`config.mk`:
```
export PLATFORM = ihp-sg13g2
export DESIGN_NAME = cache_inval_engine
export DESIGN_NICKNAME = d
export VERILOG_FILES = /design/src/rtl/cache_inval_engine_pkg.sv /design/src/rtl/cache_inval_engine_counter.sv /design/src/rtl/cache_inval_engine.sv
export SDC_FILE = /design/constraint.sdc
export NUM_CORES = 1
export LEC_CHECK = 0
export ABC_AREA = 1
export BUFFER_PORTS_ARGS = -buffer_cell sg13g2_buf_1
export CAP_MARGIN = 20
export CORE_MARGIN = 35
export CORE_UTILIZATION = 52
export DETAILED_ROUTE_END_ITERATION = 10
export PLACE_DENSITY = 0.8
export SYNTH_ARGS = -nofsm -noshare
export SYNTH_HDL_FRONTEND = slang
export SYNTH_SLANG_ARGS = --single-unit
```
`constraint.sdc`:
```
create_clock -name clk -period 1.1 [get_ports clk]
set_input_delay 0.33 -clock clk [delete_from_list [all_inputs] [get_ports clk]]
set_output_delay 0.33 -clock clk [all_outputs]
set_load 0.01 [all_outputs]
```
`src/rtl/cache_inval_engine_pkg.sv`:
```
// Shared cache geometry and invalidation-engine state encodings.
package cache_inval_engine_pkg;
    localparam int INDEX_LENGTH   = 6;
    localparam int CACHE_LINE_NUM = 2 ** INDEX_LENGTH;

    typedef enum logic [1:0] {
        ST_IDLE   = 2'd0,
        ST_SWEEP  = 2'd1,
        ST_SINGLE = 2'd2,
        ST_DONE   = 2'd3
    } inval_state_t;
endpackage

```
`src/rtl/cache_inval_engine_counter.sv`:
```
// Sweep index counter: load-zero, increment, terminal-count flag at the last line.
module inval_index_counter
    import cache_inval_engine_pkg::*;
#(
    parameter int INDEX_LENGTH = cache_inval_engine_pkg::INDEX_LENGTH
) (
    input  logic                    clk,
    input  logic                    rst,
    input  logic                    clear,
    input  logic                    inc,
    output logic [INDEX_LENGTH-1:0] count,
    output logic                    last
);
    always_ff @(posedge clk or negedge rst) begin
        if (!rst) begin
            count <= '0;
        end else if (clear) begin
            count <= '0;
        end else if (inc) begin
            count <= count + INDEX_LENGTH'(1);
        end
    end

    assign last = &count;
endmodule

```
`src/rtl/cache_inval_engine.sv`:
```
// Valid-RAM invalidation engine: full flush sweep or single-line invalidate,
// owning the valid RAM write port while busy and passing controller writes through otherwise.
module cache_inval_engine
    import cache_inval_engine_pkg::*;
#(
    parameter int INDEX_LENGTH = cache_inval_engine_pkg::INDEX_LENGTH
) (
    input  logic                    clk,
    input  logic                    rst,
    input  logic                    flush_req,
    input  logic                    inv_req,
    input  logic [INDEX_LENGTH-1:0] inv_index,
    input  logic                    ctrl_w_en,
    input  logic [INDEX_LENGTH-1:0] ctrl_index,
    input  logic                    ctrl_valid_in,
    input  logic                    valid_rd,
    output logic                    vr_w_en,
    output logic [INDEX_LENGTH-1:0] vr_index,
    output logic                    vr_valid_in,
    output logic                    busy,
    output logic                    ctrl_stall,
    output logic                    done,
    output logic [INDEX_LENGTH:0]   cleared_cnt
);
    inval_state_t            state;
    logic [INDEX_LENGTH-1:0] inv_index_q;
    logic [INDEX_LENGTH-1:0] sweep_index;
    logic                    sweep_last;

    inval_index_counter #(.INDEX_LENGTH(INDEX_LENGTH)) u_counter (
        .clk   (clk),
        .rst   (rst),
        .clear (state == ST_IDLE && flush_req),
        .inc   (state == ST_SWEEP && !sweep_last),
        .count (sweep_index),
        .last  (sweep_last)
    );

    // busy and done are registered with the state so they never glitch.
    always_ff @(posedge clk or negedge rst) begin
        if (!rst) begin
            state       <= ST_IDLE;
            inv_index_q <= '0;
            cleared_cnt <= '0;
            busy        <= 1'b0;
            done        <= 1'b0;
        end else begin
            done <= 1'b0;
            case (state)
                ST_IDLE: begin
                    if (flush_req) begin
                        state       <= ST_SWEEP;
                        busy        <= 1'b1;
                        cleared_cnt <= '0;
                    end else if (inv_req) begin
                        state       <= ST_SINGLE;
                        busy        <= 1'b1;
                        inv_index_q <= inv_index;
                        cleared_cnt <= '0;
                    end
                end
                ST_SWEEP: begin
                    if (valid_rd) cleared_cnt <= cleared_cnt + (INDEX_LENGTH+1)'(1);
                    if (sweep_last) begin
                        state <= ST_DONE;
                        busy  <= 1'b0;
                        done  <= 1'b1;
                    end
                end
                ST_SINGLE: begin
                    cleared_cnt <= {{INDEX_LENGTH{1'b0}}, valid_rd};
                    state       <= ST_DONE;
                    busy        <= 1'b0;
                    done        <= 1'b1;
                end
                default: begin
                    state <= ST_IDLE;
                    busy  <= 1'b0;
                end
            endcase
        end
    end

    // Engine writes only ever clear a line, and only one that reads valid.
    always_comb begin
        vr_w_en     = 1'b0;
        vr_index    = sweep_index;
        vr_valid_in = 1'b0;
        case (state)
            ST_IDLE: begin
                vr_w_en     = ctrl_w_en;
                vr_index    = ctrl_index;
                vr_valid_in = ctrl_valid_in;
            end
            ST_SWEEP:  vr_w_en = valid_rd;
            ST_SINGLE: begin
                vr_w_en  = valid_rd;
                vr_index = inv_index_q;
            end
            default: ;
        endcase
    end

    assign ctrl_stall = busy;
endmodule

```
`ihp-sg13g2_excerpts/config.mk`:
```
# Excerpt of ihp-sg13g2/config.mk
# The design's config.mk overrides what is set with ?=.
export DONT_USE_CELLS += \
sg13g2_lgcp_1 \
sg13g2_sighold \
sg13g2_slgcp_1 \
sg13g2_dfrbp_2
export IO_PLACER_V ?= Metal2
export IO_PLACER_H ?= Metal3
export CORE_MARGIN ?= 17.5
export PLACE_DENSITY ?= 0.65
export MIN_ROUTING_LAYER    ?= Metal2
export MAX_ROUTING_LAYER    ?= Metal5
```
`ihp-sg13g2_excerpts/tech.lef`:
```
# Excerpt of ihp-sg13g2/lef/sg13g2_tech.lef
LAYER Metal2
  TYPE ROUTING ;
  DIRECTION VERTICAL ;
  PITCH 0.48 ;
  WIDTH 0.20 ;
END Metal2
LAYER Metal3
  TYPE ROUTING ;
  DIRECTION HORIZONTAL ;
  PITCH 0.42 ;
  WIDTH 0.20 ;
END Metal3
LAYER Metal4
  TYPE ROUTING ;
  DIRECTION VERTICAL ;
  PITCH 0.48 ;
  WIDTH 0.20 ;
END Metal4
LAYER Metal5
  TYPE ROUTING ;
  DIRECTION HORIZONTAL ;
  PITCH 0.42 ;
  WIDTH 0.20 ;
END Metal5
# Excerpt of ihp-sg13g2/lef/sg13g2_stdcell.lef
SITE CoreSite
  CLASS CORE ;
  SIZE 0.48 BY 3.78 ;
END CoreSite
```
`ihp-sg13g2_excerpts/setRC.tcl`:
```
# Excerpt of ihp-sg13g2/setRC.tcl
# kohm/um and pF/um, for estimates until the routed wires are extracted.
set_layer_rc -layer Metal2 -resistance 2.53519E-03 -capacitance 1.69121E-04
set_layer_rc -layer Metal3 -resistance 1.54329E-03 -capacitance 1.82832E-04
set_layer_rc -layer Metal4 -resistance 6.31424E-04 -capacitance 1.66454E-04
set_layer_rc -layer Metal5 -resistance 6.84051E-04 -capacitance 8.57431E-05
set_wire_rc -signal -resistance 2.07259E-03 -capacitance 1.73072E-04
set_wire_rc -clock -resistance 2.48603E-03 -capacitance 1.44812E-04
```
`ihp-sg13g2_excerpts/cells.lib`:
```
/* Parts of the Liberty data used for synthesis and timing (excerpt, values as in the source). It
   holds, for a selection of cell families, the type with the most total area after synthesis. It
   also covers part of the worst setup path after synthesis. Some of that path's arcs have their
   delay table, with only the index points near the path's slews and loads. Other cells, attributes
   and tables are omitted. */
/* ihp-sg13g2/lib/sg13g2_stdcell_typ_1p20V_25C.lib */
library (sg13g2_stdcell_typ_1p20V_25C) {
  delay_model : table_lookup;
  capacitive_load_unit (1,pf);
  leakage_power_unit : "1pW";
  time_unit : "1ns";
  voltage_unit : "1V";
  nom_temperature : 25;
  nom_voltage : 1.2;
  operating_conditions (sg13g2_stdcell_typ_1p20V_25C) {
    process : 1;
    temperature : 25;
    voltage : 1.2;
  }
  lu_table_template (TIMING_DELAY_7x7ds1) {
    variable_1 : input_net_transition;
    variable_2 : total_output_net_capacitance;
  }
  cell (sg13g2_buf_2) {
    area : 9.072;
    pin (X) {
      direction : "output";
      function : "A";
      max_capacitance : 0.6;
      timing () {
        related_pin : "A";
        timing_sense : positive_unate;
        timing_type : combinational;
        cell_rise (TIMING_DELAY_7x7ds1) {
          index_1 ("0.0186, 0.0966, 0.174");
          index_2 ("0.001, 0.0468");
          values ( \
            "0.0560683, 0.126202", \
            "0.0935084, 0.164723", \
            "0.117733, 0.190429" \
          );
        }
      }
    }
    pin (A) {
      direction : "input";
      capacitance : 0.00261926;
    }
  }
  cell (sg13g2_buf_4) {
    area : 14.5152;
    pin (X) {
      direction : "output";
      function : "A";
      max_capacitance : 1.2;
      timing () {
        related_pin : "A";
        timing_sense : positive_unate;
        timing_type : combinational;
        cell_rise (TIMING_DELAY_7x7ds1) {
          index_1 ("0.0186, 0.0966");
          index_2 ("0.001, 0.0936, 0.156");
          values ( \
            "0.0708627, 0.146472, 0.190494", \
            "0.112562, 0.189354, 0.233147" \
          );
        }
      }
    }
    pin (A) {
      direction : "input";
      capacitance : 0.00370215;
    }
  }
  cell (sg13g2_dfrbpq_1) {
    area : 48.9888;
    cell_leakage_power : 510.516;
    pin (Q) {
      direction : "output";
      function : "IQ";
      max_capacitance : 0.3;
      timing () {
        related_pin : "CLK";
        timing_sense : non_unate;
        timing_type : rising_edge;
        cell_rise (TIMING_DELAY_7x7ds1) {
          index_1 ("0.0186, 0.0966");
          index_2 ("0.001, 0.0234, 0.039");
          values ( \
            "0.156312, 0.221556, 0.264872", \
            "0.193883, 0.259702, 0.303134" \
          );
        }
      }
    }
    pin (CLK) {
      direction : "input";
      capacitance : 0.00276968;
    }
    pin (D) {
      direction : "input";
      capacitance : 0.00141962;
    }
    pin (RESET_B) {
      direction : "input";
      capacitance : 0.00508666;
    }
    ff (IQ,IQN) {
      clear : "RESET_B'";
      clocked_on : "CLK";
      next_state : "D";
    }
  }
  cell (sg13g2_inv_1) {
    area : 5.4432;
    cell_leakage_power : 63.0032;
    pin (Y) {
      direction : "output";
      function : "!(A)";
      max_capacitance : 0.3;
    }
    pin (A) {
      direction : "input";
      capacitance : 0.00286745;
    }
  }
  cell (sg13g2_mux2_1) {
    area : 18.144;
    cell_leakage_power : 246.339;
    pin (X) {
      direction : "output";
      function : "(!S*A0)+(S*A1)";
      max_capacitance : 0.3;
    }
    pin (A0) {
      direction : "input";
      capacitance : 0.00278055;
    }
    pin (A1) {
      direction : "input";
      capacitance : 0.00288461;
    }
    pin (S) {
      direction : "input";
      capacitance : 0.00505031;
    }
  }
  cell (sg13g2_nand2_1) {
    area : 7.2576;
    cell_leakage_power : 81.2456;
    pin (Y) {
      direction : "output";
      function : "!(A*B)";
      max_capacitance : 0.3;
    }
    pin (A) {
      direction : "input";
      capacitance : 0.00288593;
    }
    pin (B) {
      direction : "input";
      capacitance : 0.00297812;
    }
  }
  cell (sg13g2_nor2_1) {
    area : 7.2576;
    cell_leakage_power : 82.9235;
    pin (Y) {
      direction : "output";
      function : "!(A+B)";
      max_capacitance : 0.3;
      timing () {
        related_pin : "B";
        timing_sense : negative_unate;
        timing_type : combinational;
        cell_fall (TIMING_DELAY_7x7ds1) {
          index_1 ("0.0186, 0.0966, 0.174");
          index_2 ("0.001, 0.0234, 0.039");
          values ( \
            "0.0219387, 0.0737406, 0.108211", \
            "0.0431965, 0.119781, 0.157191", \
            "0.0545436, 0.154157, 0.198188" \
          );
        }
      }
    }
    pin (A) {
      direction : "input";
      capacitance : 0.00304068;
    }
    pin (B) {
      direction : "input";
      capacitance : 0.00291906;
    }
  }
  cell (sg13g2_nor2b_1) {
    area : 9.072;
    pin (Y) {
      direction : "output";
      function : "!(A+!B_N)";
      max_capacitance : 0.3;
      timing () {
        related_pin : "B_N";
        timing_sense : positive_unate;
        timing_type : combinational;
        cell_rise (TIMING_DELAY_7x7ds1) {
          index_1 ("0.0186, 0.0966");
          index_2 ("0.001, 0.0234");
          values ( \
            "0.0718906, 0.203199", \
            "0.105429, 0.236985" \
          );
        }
      }
    }
    pin (A) {
      direction : "input";
      capacitance : 0.00292348;
    }
    pin (B_N) {
      direction : "input";
      capacitance : 0.00226593;
    }
  }
  cell (sg13g2_o21ai_1) {
    area : 9.072;
    pin (Y) {
      direction : "output";
      function : "!((A1+A2)*B1)";
      max_capacitance : 0.3;
      timing () {
        related_pin : "A2";
        timing_sense : negative_unate;
        timing_type : combinational;
        cell_rise (TIMING_DELAY_7x7ds1) {
          index_1 ("0.0186, 0.0966");
          index_2 ("0.001, 0.0234");
          values ( \
            "0.0584838, 0.216364", \
            "0.0878974, 0.251992" \
          );
        }
      }
    }
    pin (A1) {
      direction : "input";
      capacitance : 0.00337155;
    }
    pin (A2) {
      direction : "input";
      capacitance : 0.0033406;
    }
    pin (B1) {
      direction : "input";
      capacitance : 0.00320963;
    }
  }
}
```
# Word level (Yosys, flattened, before mapping)
# Index checks and enable logic that the tools add are counted.
[totals]
ff_bits = 23
latch_bits = 0
mem_bits_rw = 0
rom_bits = 0
input_bits = 19
output_inout_bits = 18
wordCells = 44
n_memories = 0
[classes]
addsub = 2
multipliers = 0
div = 0
order_cmp = 0
eq_ne = 5
shift = 0
n_mux = 19
bitwise_logic = 1
reduce_logical = 11
[op_table]
columns = ["op", "n"]
rows = [
  ["two-way mux 7 bit", 3],
  ["case mux 7 bit (3 select lines)", 1],
  ["two-way mux 6 bit", 2],
  ["case mux 6 bit (2 select lines)", 1],
  ["adder 7 x 1 -> 7 bit (second input constant)", 1],
  ["adder 6 x 1 -> 6 bit (second input constant)", 1],
  ["two-way mux 2 bit", 3],
  ["case mux 1 bit (2 select lines)", 3],
  ["case mux 2 bit (3 select lines)", 1],
  ["AND reduction 3 bit", 2],
  ["AND reduction 6 bit", 1],
  ["two-way mux 1 bit", 5],
  ["!= test 2 bit (second input constant)", 2],
  ["!= test 3 bit (second input constant)", 1],
  ["nonzero test 3 bit", 1],
  ["== test 2 x 1 -> 1 bit (second input constant)", 1],
  ["== test 2 bit (second input constant)", 1],
  ["logical AND 1 bit", 2],
  ["logical NOT 2 bit", 1],
  ["AND reduction 2 bit", 1],
  ["nonzero test 2 bit", 1],
  ["OR reduction 2 bit", 1],
  ["logical NOT 1 bit", 1],
  ["inverter 1 bit", 1],
]

# Longest topological paths before layout
[depth]
ltp_word = 5
ltp_mapped = 7
mapped_depth_nobuf = 7

# Cells and area by module
# From an unflattened synthesis, not the netlist that was laid out.
[hier_totals]
hier_cells = 149
area_unflattened_um2 = 2229.9
[by_module_without_submodules]
columns = ["module", "n_inst", "cells_each", "area_each_um2", "seq_area_each_um2"]
rows = [
  ["cache_inval_engine", 1, 113, 1692.8, 832.8],
  ["inval_index_counter", 1, 36, 537.1, 293.9],
]

# Least setup slack after synthesis
# No wires, ideal clock.
[synth_timing]
kind = "register to output"
start = "register state[0]"
end = "output port vr_w_en"
arrival_ps = 759
required_time_ps = 770
setup_slack_ps = 11
path_stages_with_launch = 6
n_path_buf = 2
cell_sequence = "dfrbpq_1 buf_4 nor2b_1 buf_2 nor2_1 o21ai_1"
[synth_between]
elab_chain_len = 3
elab_cells_between_ends = 5
classes_between = "2 x eq/ne; 1 x mux; 2 x reduce/logical"
[synth_rtl]
columns = ["item", "line_no", "source"]
rows = [
  ["start, declared", "cache_inval_engine.sv:25", "inval_state_t state;"],
  ["start signal, assigned", "cache_inval_engine.sv:42", "state <= ST_IDLE;"],
  ["start signal, assigned", "cache_inval_engine.sv:52", "state <= ST_SWEEP;"],
  ["start signal, assigned", "cache_inval_engine.sv:56", "state <= ST_SINGLE;"],
  ["== test 2 x 1 -> 1 bit / == test 2 bit (equally long branches)", "cache_inval_engine.sv:89", "case (state)"],
  ["OR reduction 2 bit (no line)", "n/a", ""],
  ["case mux 1 bit (2 select lines) (*)", "cache_inval_engine.sv:89", ""],
  ["end, declared", "cache_inval_engine.sv:17", "output logic vr_w_en,"],
]
# Mark *: on every way between the ends. The rest lies on a longest branch, timed or not.

# Worst setup path in the final report
[layout_timing]
start = "register state[1]"
end = "output port vr_index[4]"
[layout_between]
elab_chain_len = 2
elab_cells_between_ends = 3
classes_between = "1 x eq/ne; 1 x mux; 1 x reduce/logical"
[layout_rtl]
columns = ["item", "line_no", "source"]
rows = [
  ["== test 2 bit / logical NOT 2 bit (equally long branches)", "cache_inval_engine.sv:89", ""],
  ["case mux 6 bit (2 select lines) (*)", "cache_inval_engine.sv:89", ""],
  ["end, declared", "cache_inval_engine.sv:18", "output logic [INDEX_LENGTH-1:0] vr_index,"],
]
# Marks and branches as above.

# Use of the excerpt's cells after synthesis
[synth_cell_usage]
columns = ["cell", "n", "area_um2"]
rows = [
  ["dfrbpq_1", 23, 1126.7],
  ["nand2_1", 41, 297.6],
  ["mux2_1", 6, 108.9],
  ["inv_1", 14, 76.2],
  ["nor2_1", 9, 65.3],
  ["o21ai_1", 5, 45.4],
  ["nor2b_1", 3, 27.2],
  ["buf_2", 2, 18.1],
  ["buf_4", 1, 14.5],
  ["other types (12)", 48, 464.4],
  ["all cells", 152, 2244.3],
]

# Slew, load and delay along the worst setup path after synthesis
# No wires, ideal clock.
[synth_path_start]
kind = "register to output"
launch_clock_arrival_ns = 0.0000
[synth_path_arcs]
columns = ["cell", "arc", "edge_in_out", "input_transition_ns", "fanout", "output_load_pF", "arc_delay_ns", "t_out_ns"]
rows = [
  ["dfrbpq_1", "CLK->Q", "rise->rise", 0.0000, 1, 0.0039, 0.1557, 0.1557],
  ["buf_4", "A->X", "rise->rise", 0.0281, 10, 0.0319, 0.1013, 0.2569],
  ["nor2b_1", "B_N->Y", "rise->rise", 0.0488, 3, 0.0115, 0.1467, 0.4036],
  ["buf_2", "A->X", "rise->rise", 0.1166, 10, 0.0309, 0.1465, 0.5501],
  ["nor2_1", "B->Y", "rise->fall", 0.0752, 3, 0.0090, 0.0624, 0.6125],
  ["o21ai_1", "A2->Y", "fall->rise", 0.0775, 1, 0.0100, 0.1460, 0.7585],
]
[synth_path_end]
arrival_ns = 0.7585
required_time_ns = 0.7700
setup_slack_ns = 0.0115

==> impl_metrics.tcl <==
set metrics [dict create \
    die_w_um 135.7 \
    yosysWarnings 1 \
    grt_setup_unrepaired "yes" \
    synth_top_area_frac 0.5020 \
    hold_violations 0 \
    cts.reportedPaths.clkPinSlew_ps 80 \
    crit_path_start_kind "flip-flop" \
    syn_avg_cell_area_sq_um 14.77 \
    slowest_stage "dfrbpq_2" \
    drt-total-wl_mm 5.507 \
    viasPerCell 5.762 \
    die_y_um 135.7 \
    setup_slack_ps -96.92 \
    clock_skew_ps 17.15 \
    synth-seq-area-share 0.5020 \
    timing.critical_path.from "state[1]" \
    p_total_mw 3.175 \
    cts_tree "done" \
    clockBufferDepth 2 \
    syn-cell-area_sq_um 2244 \
    grt-ovfl-total 0 \
    tap-cell-count 0 \
    crit_path_cell_trace "inv_2, nor2_2, buf_8, nand2_2, nand3_1, buf_2" \
    drtAntennaViolNets 0 \
    r2r_slack_ps 70 \
    setup_viol 8 \
    crit_end "vr_index[4]" \
    initial_core_util 0.5685 \
    grt_pass1_vias 1210 \
    grt_pass1_wl_mm 8.164 \
    finalMaxSlewViolations 0 \
    failed_checks "setup timing" \
    pwr_density_cell_nw_per_um2 1135 \
    ys_types 21 \
    cp.required_ps 770 \
    synth_most_common_cell "nand2_1" \
    min_path_type "in -> reg" \
    ir_worst_vdd_uv 10920 \
    drv_fanout 0 \
    min_period_over_period 1.088 \
    n_antenna_cell 0 \
    r2r_start "state[0]" \
    syn-num-nets 171 \
    ff2ff_path_depth 6 \
    hold_depth 2 \
    worstSetupEndpointType "primary output" \
    dieArea_sq_um 18410 \
    cts_max_level 2 \
    num-nets-final 234 \
    numCtsBuffers 5 \
    synth_common_cells "nand2_1, dfrbpq_1, nand3_1" \
    drtIter0Drc 100 \
    worstReg2RegEnd "inv_index_q[0]" \
    tightest_slew_ps 173.1 \
    antenna_found_initial 0 \
    cts-root-buf "buf_2" \
    core_area_sq_um 3948 \
    synth_cells 152 \
    grt_usage 0.04049 \
    port_buffers 36 \
    dr.pass1.iters 4 \
    holdBufCountCts 0 \
    insertion_delay_ps 200 \
    io_pins 37 \
    grt_start_max_net_pins 9 \
    leakage_nw 87.41 \
    slowest_delay_ps 220 \
    hpwlAfterDp_mm 4.495 \
    nFillCells 195 \
    cts_num_sinks 23 \
    rows 16 \
    synth_area_leaders "dfrbpq_1, nand2_1, nand3_1, mux2_1, inv_1" \
    ys.flop_type "dfrbpq_1" \
    gp_congestion 0.5196 \
    crit_fanout 6 \
    fin_util 0.7082 \
    crit_type "reg -> out" \
    status "finished with violations" \
    detailroute.via_count 1233 \
    routedWlPerCell_um 25.73 \
    drv_cap 0 \
    clock.fmax_mhz 835.5 \
    yosysTopAreaCell "dfrbpq_1" \
    slew_headroom 0.9310 \
    drc_errors 0 \
    drive_gt1_frac 0.1869 \
    critPathArrivalTime_ps 870 \
    ys_ff_latch 23 \
    period_needed_ps 1197 \
    area_growth_pct 24.58 \
]
cell usage in the layout (no fill, tap or decap):
master and n:
inv_2 2, buf_1 45, a21oi_1 4, inv_1 13, nor3_1 5, buf_2 19
dfrbpq_2 2, and2_1 2, o21ai_1 5, nor2b_2 2, nor2_2 3, nand2_1 35
mux2_1 6, nand4_1 5, nand3_1 20, nor2b_1 2, buf_4 1, xnor2_1 1
buf_8 2, a22oi_1 2, xor2_1 1, dfrbpq_1 21, nand2_2 9, nor2_1 7
worst min-delay path by stage:
stage                        from                  to
2_1_floorplan  u_counter.count[5]  u_counter.count[5]
3_3_place_gp                 busy                busy
3_5_place_dp                 busy                busy
4_1_cts                 flush_req  u_counter.count[5]
5_1_grt              inv_index[3]      inv_index_q[3]
6_report                flush_req  u_counter.count[5]
metrics by stage:
step                setup TNS (ps)  cell area, sq um  cells  hold slack, ps  setup slack, ps
floorplan                        0              2244    152           292.5            11.49
global placement                 0              2595    200           287.6            52.95
detailed placement          -92.54              2595    200           294.3           -56.07
CTS                         -388.9              2736    211           299.2           -65.76
global route                 -1116              2796    214           293.5           -169.4
finish                      -576.0              2796    214           301.8           -96.92
critical path, delay by kind of cell (launching register included):
kind          cells  cell delay, ps
buf+inv           3             240
flops             1             220
simple gates      3             190
metal layers:
| metal | GRT usage | share of wire | wire [um] |
|---|---|---|---|
| Metal5 | 0 | 0 | 0 |
| Metal4 | 0 | 0.023 | 129 |
| Metal3 | 0.05765 | 0.40 | 2220 |
| Metal2 | 0.1100 | 0.57 | 3156 |
power by group:
part           switching, mW  internal [mW]  total [mW]
Sequential             0.144           1.52        1.67
Clock                  0.171         0.0939       0.265
Combinational          0.688          0.555        1.24
final cells by class:
class	count	area [sq um]	area share
timing repair buffer	62	515.3	0.1843
inverter	14	79.83	0.02855
multi-input combinational	109	1020	0.3647
clock inverter	1	5.443	0.001947
clock buffer	5	45.36	0.01622
sequential	23	1130	0.4043
timing repair:
item                                    in CTS  in global routing
pin swaps                                    1                  4
endpoints found under the setup margin       8                 14
setup buffers                                5                  3
resized for setup                           17                 10
cell families after synthesis:
logic type	share of synthesized area
AND/OR/NAND/NOR	0.3323
flip-flops	0.5020
buffers and inverters	0.05821
AO/OA/AOI/OAI	0.04605
multiplexers	0.04851
XOR/XNOR	0.01293
registers in the layout, summed over array words and instances (netlist names):
signal / flops
cleared_cnt: 7
u_counter.count: 6
busy: 1
state: 2
done: 1
inv_index_q: 6
(Power assumes the default switching activity.)
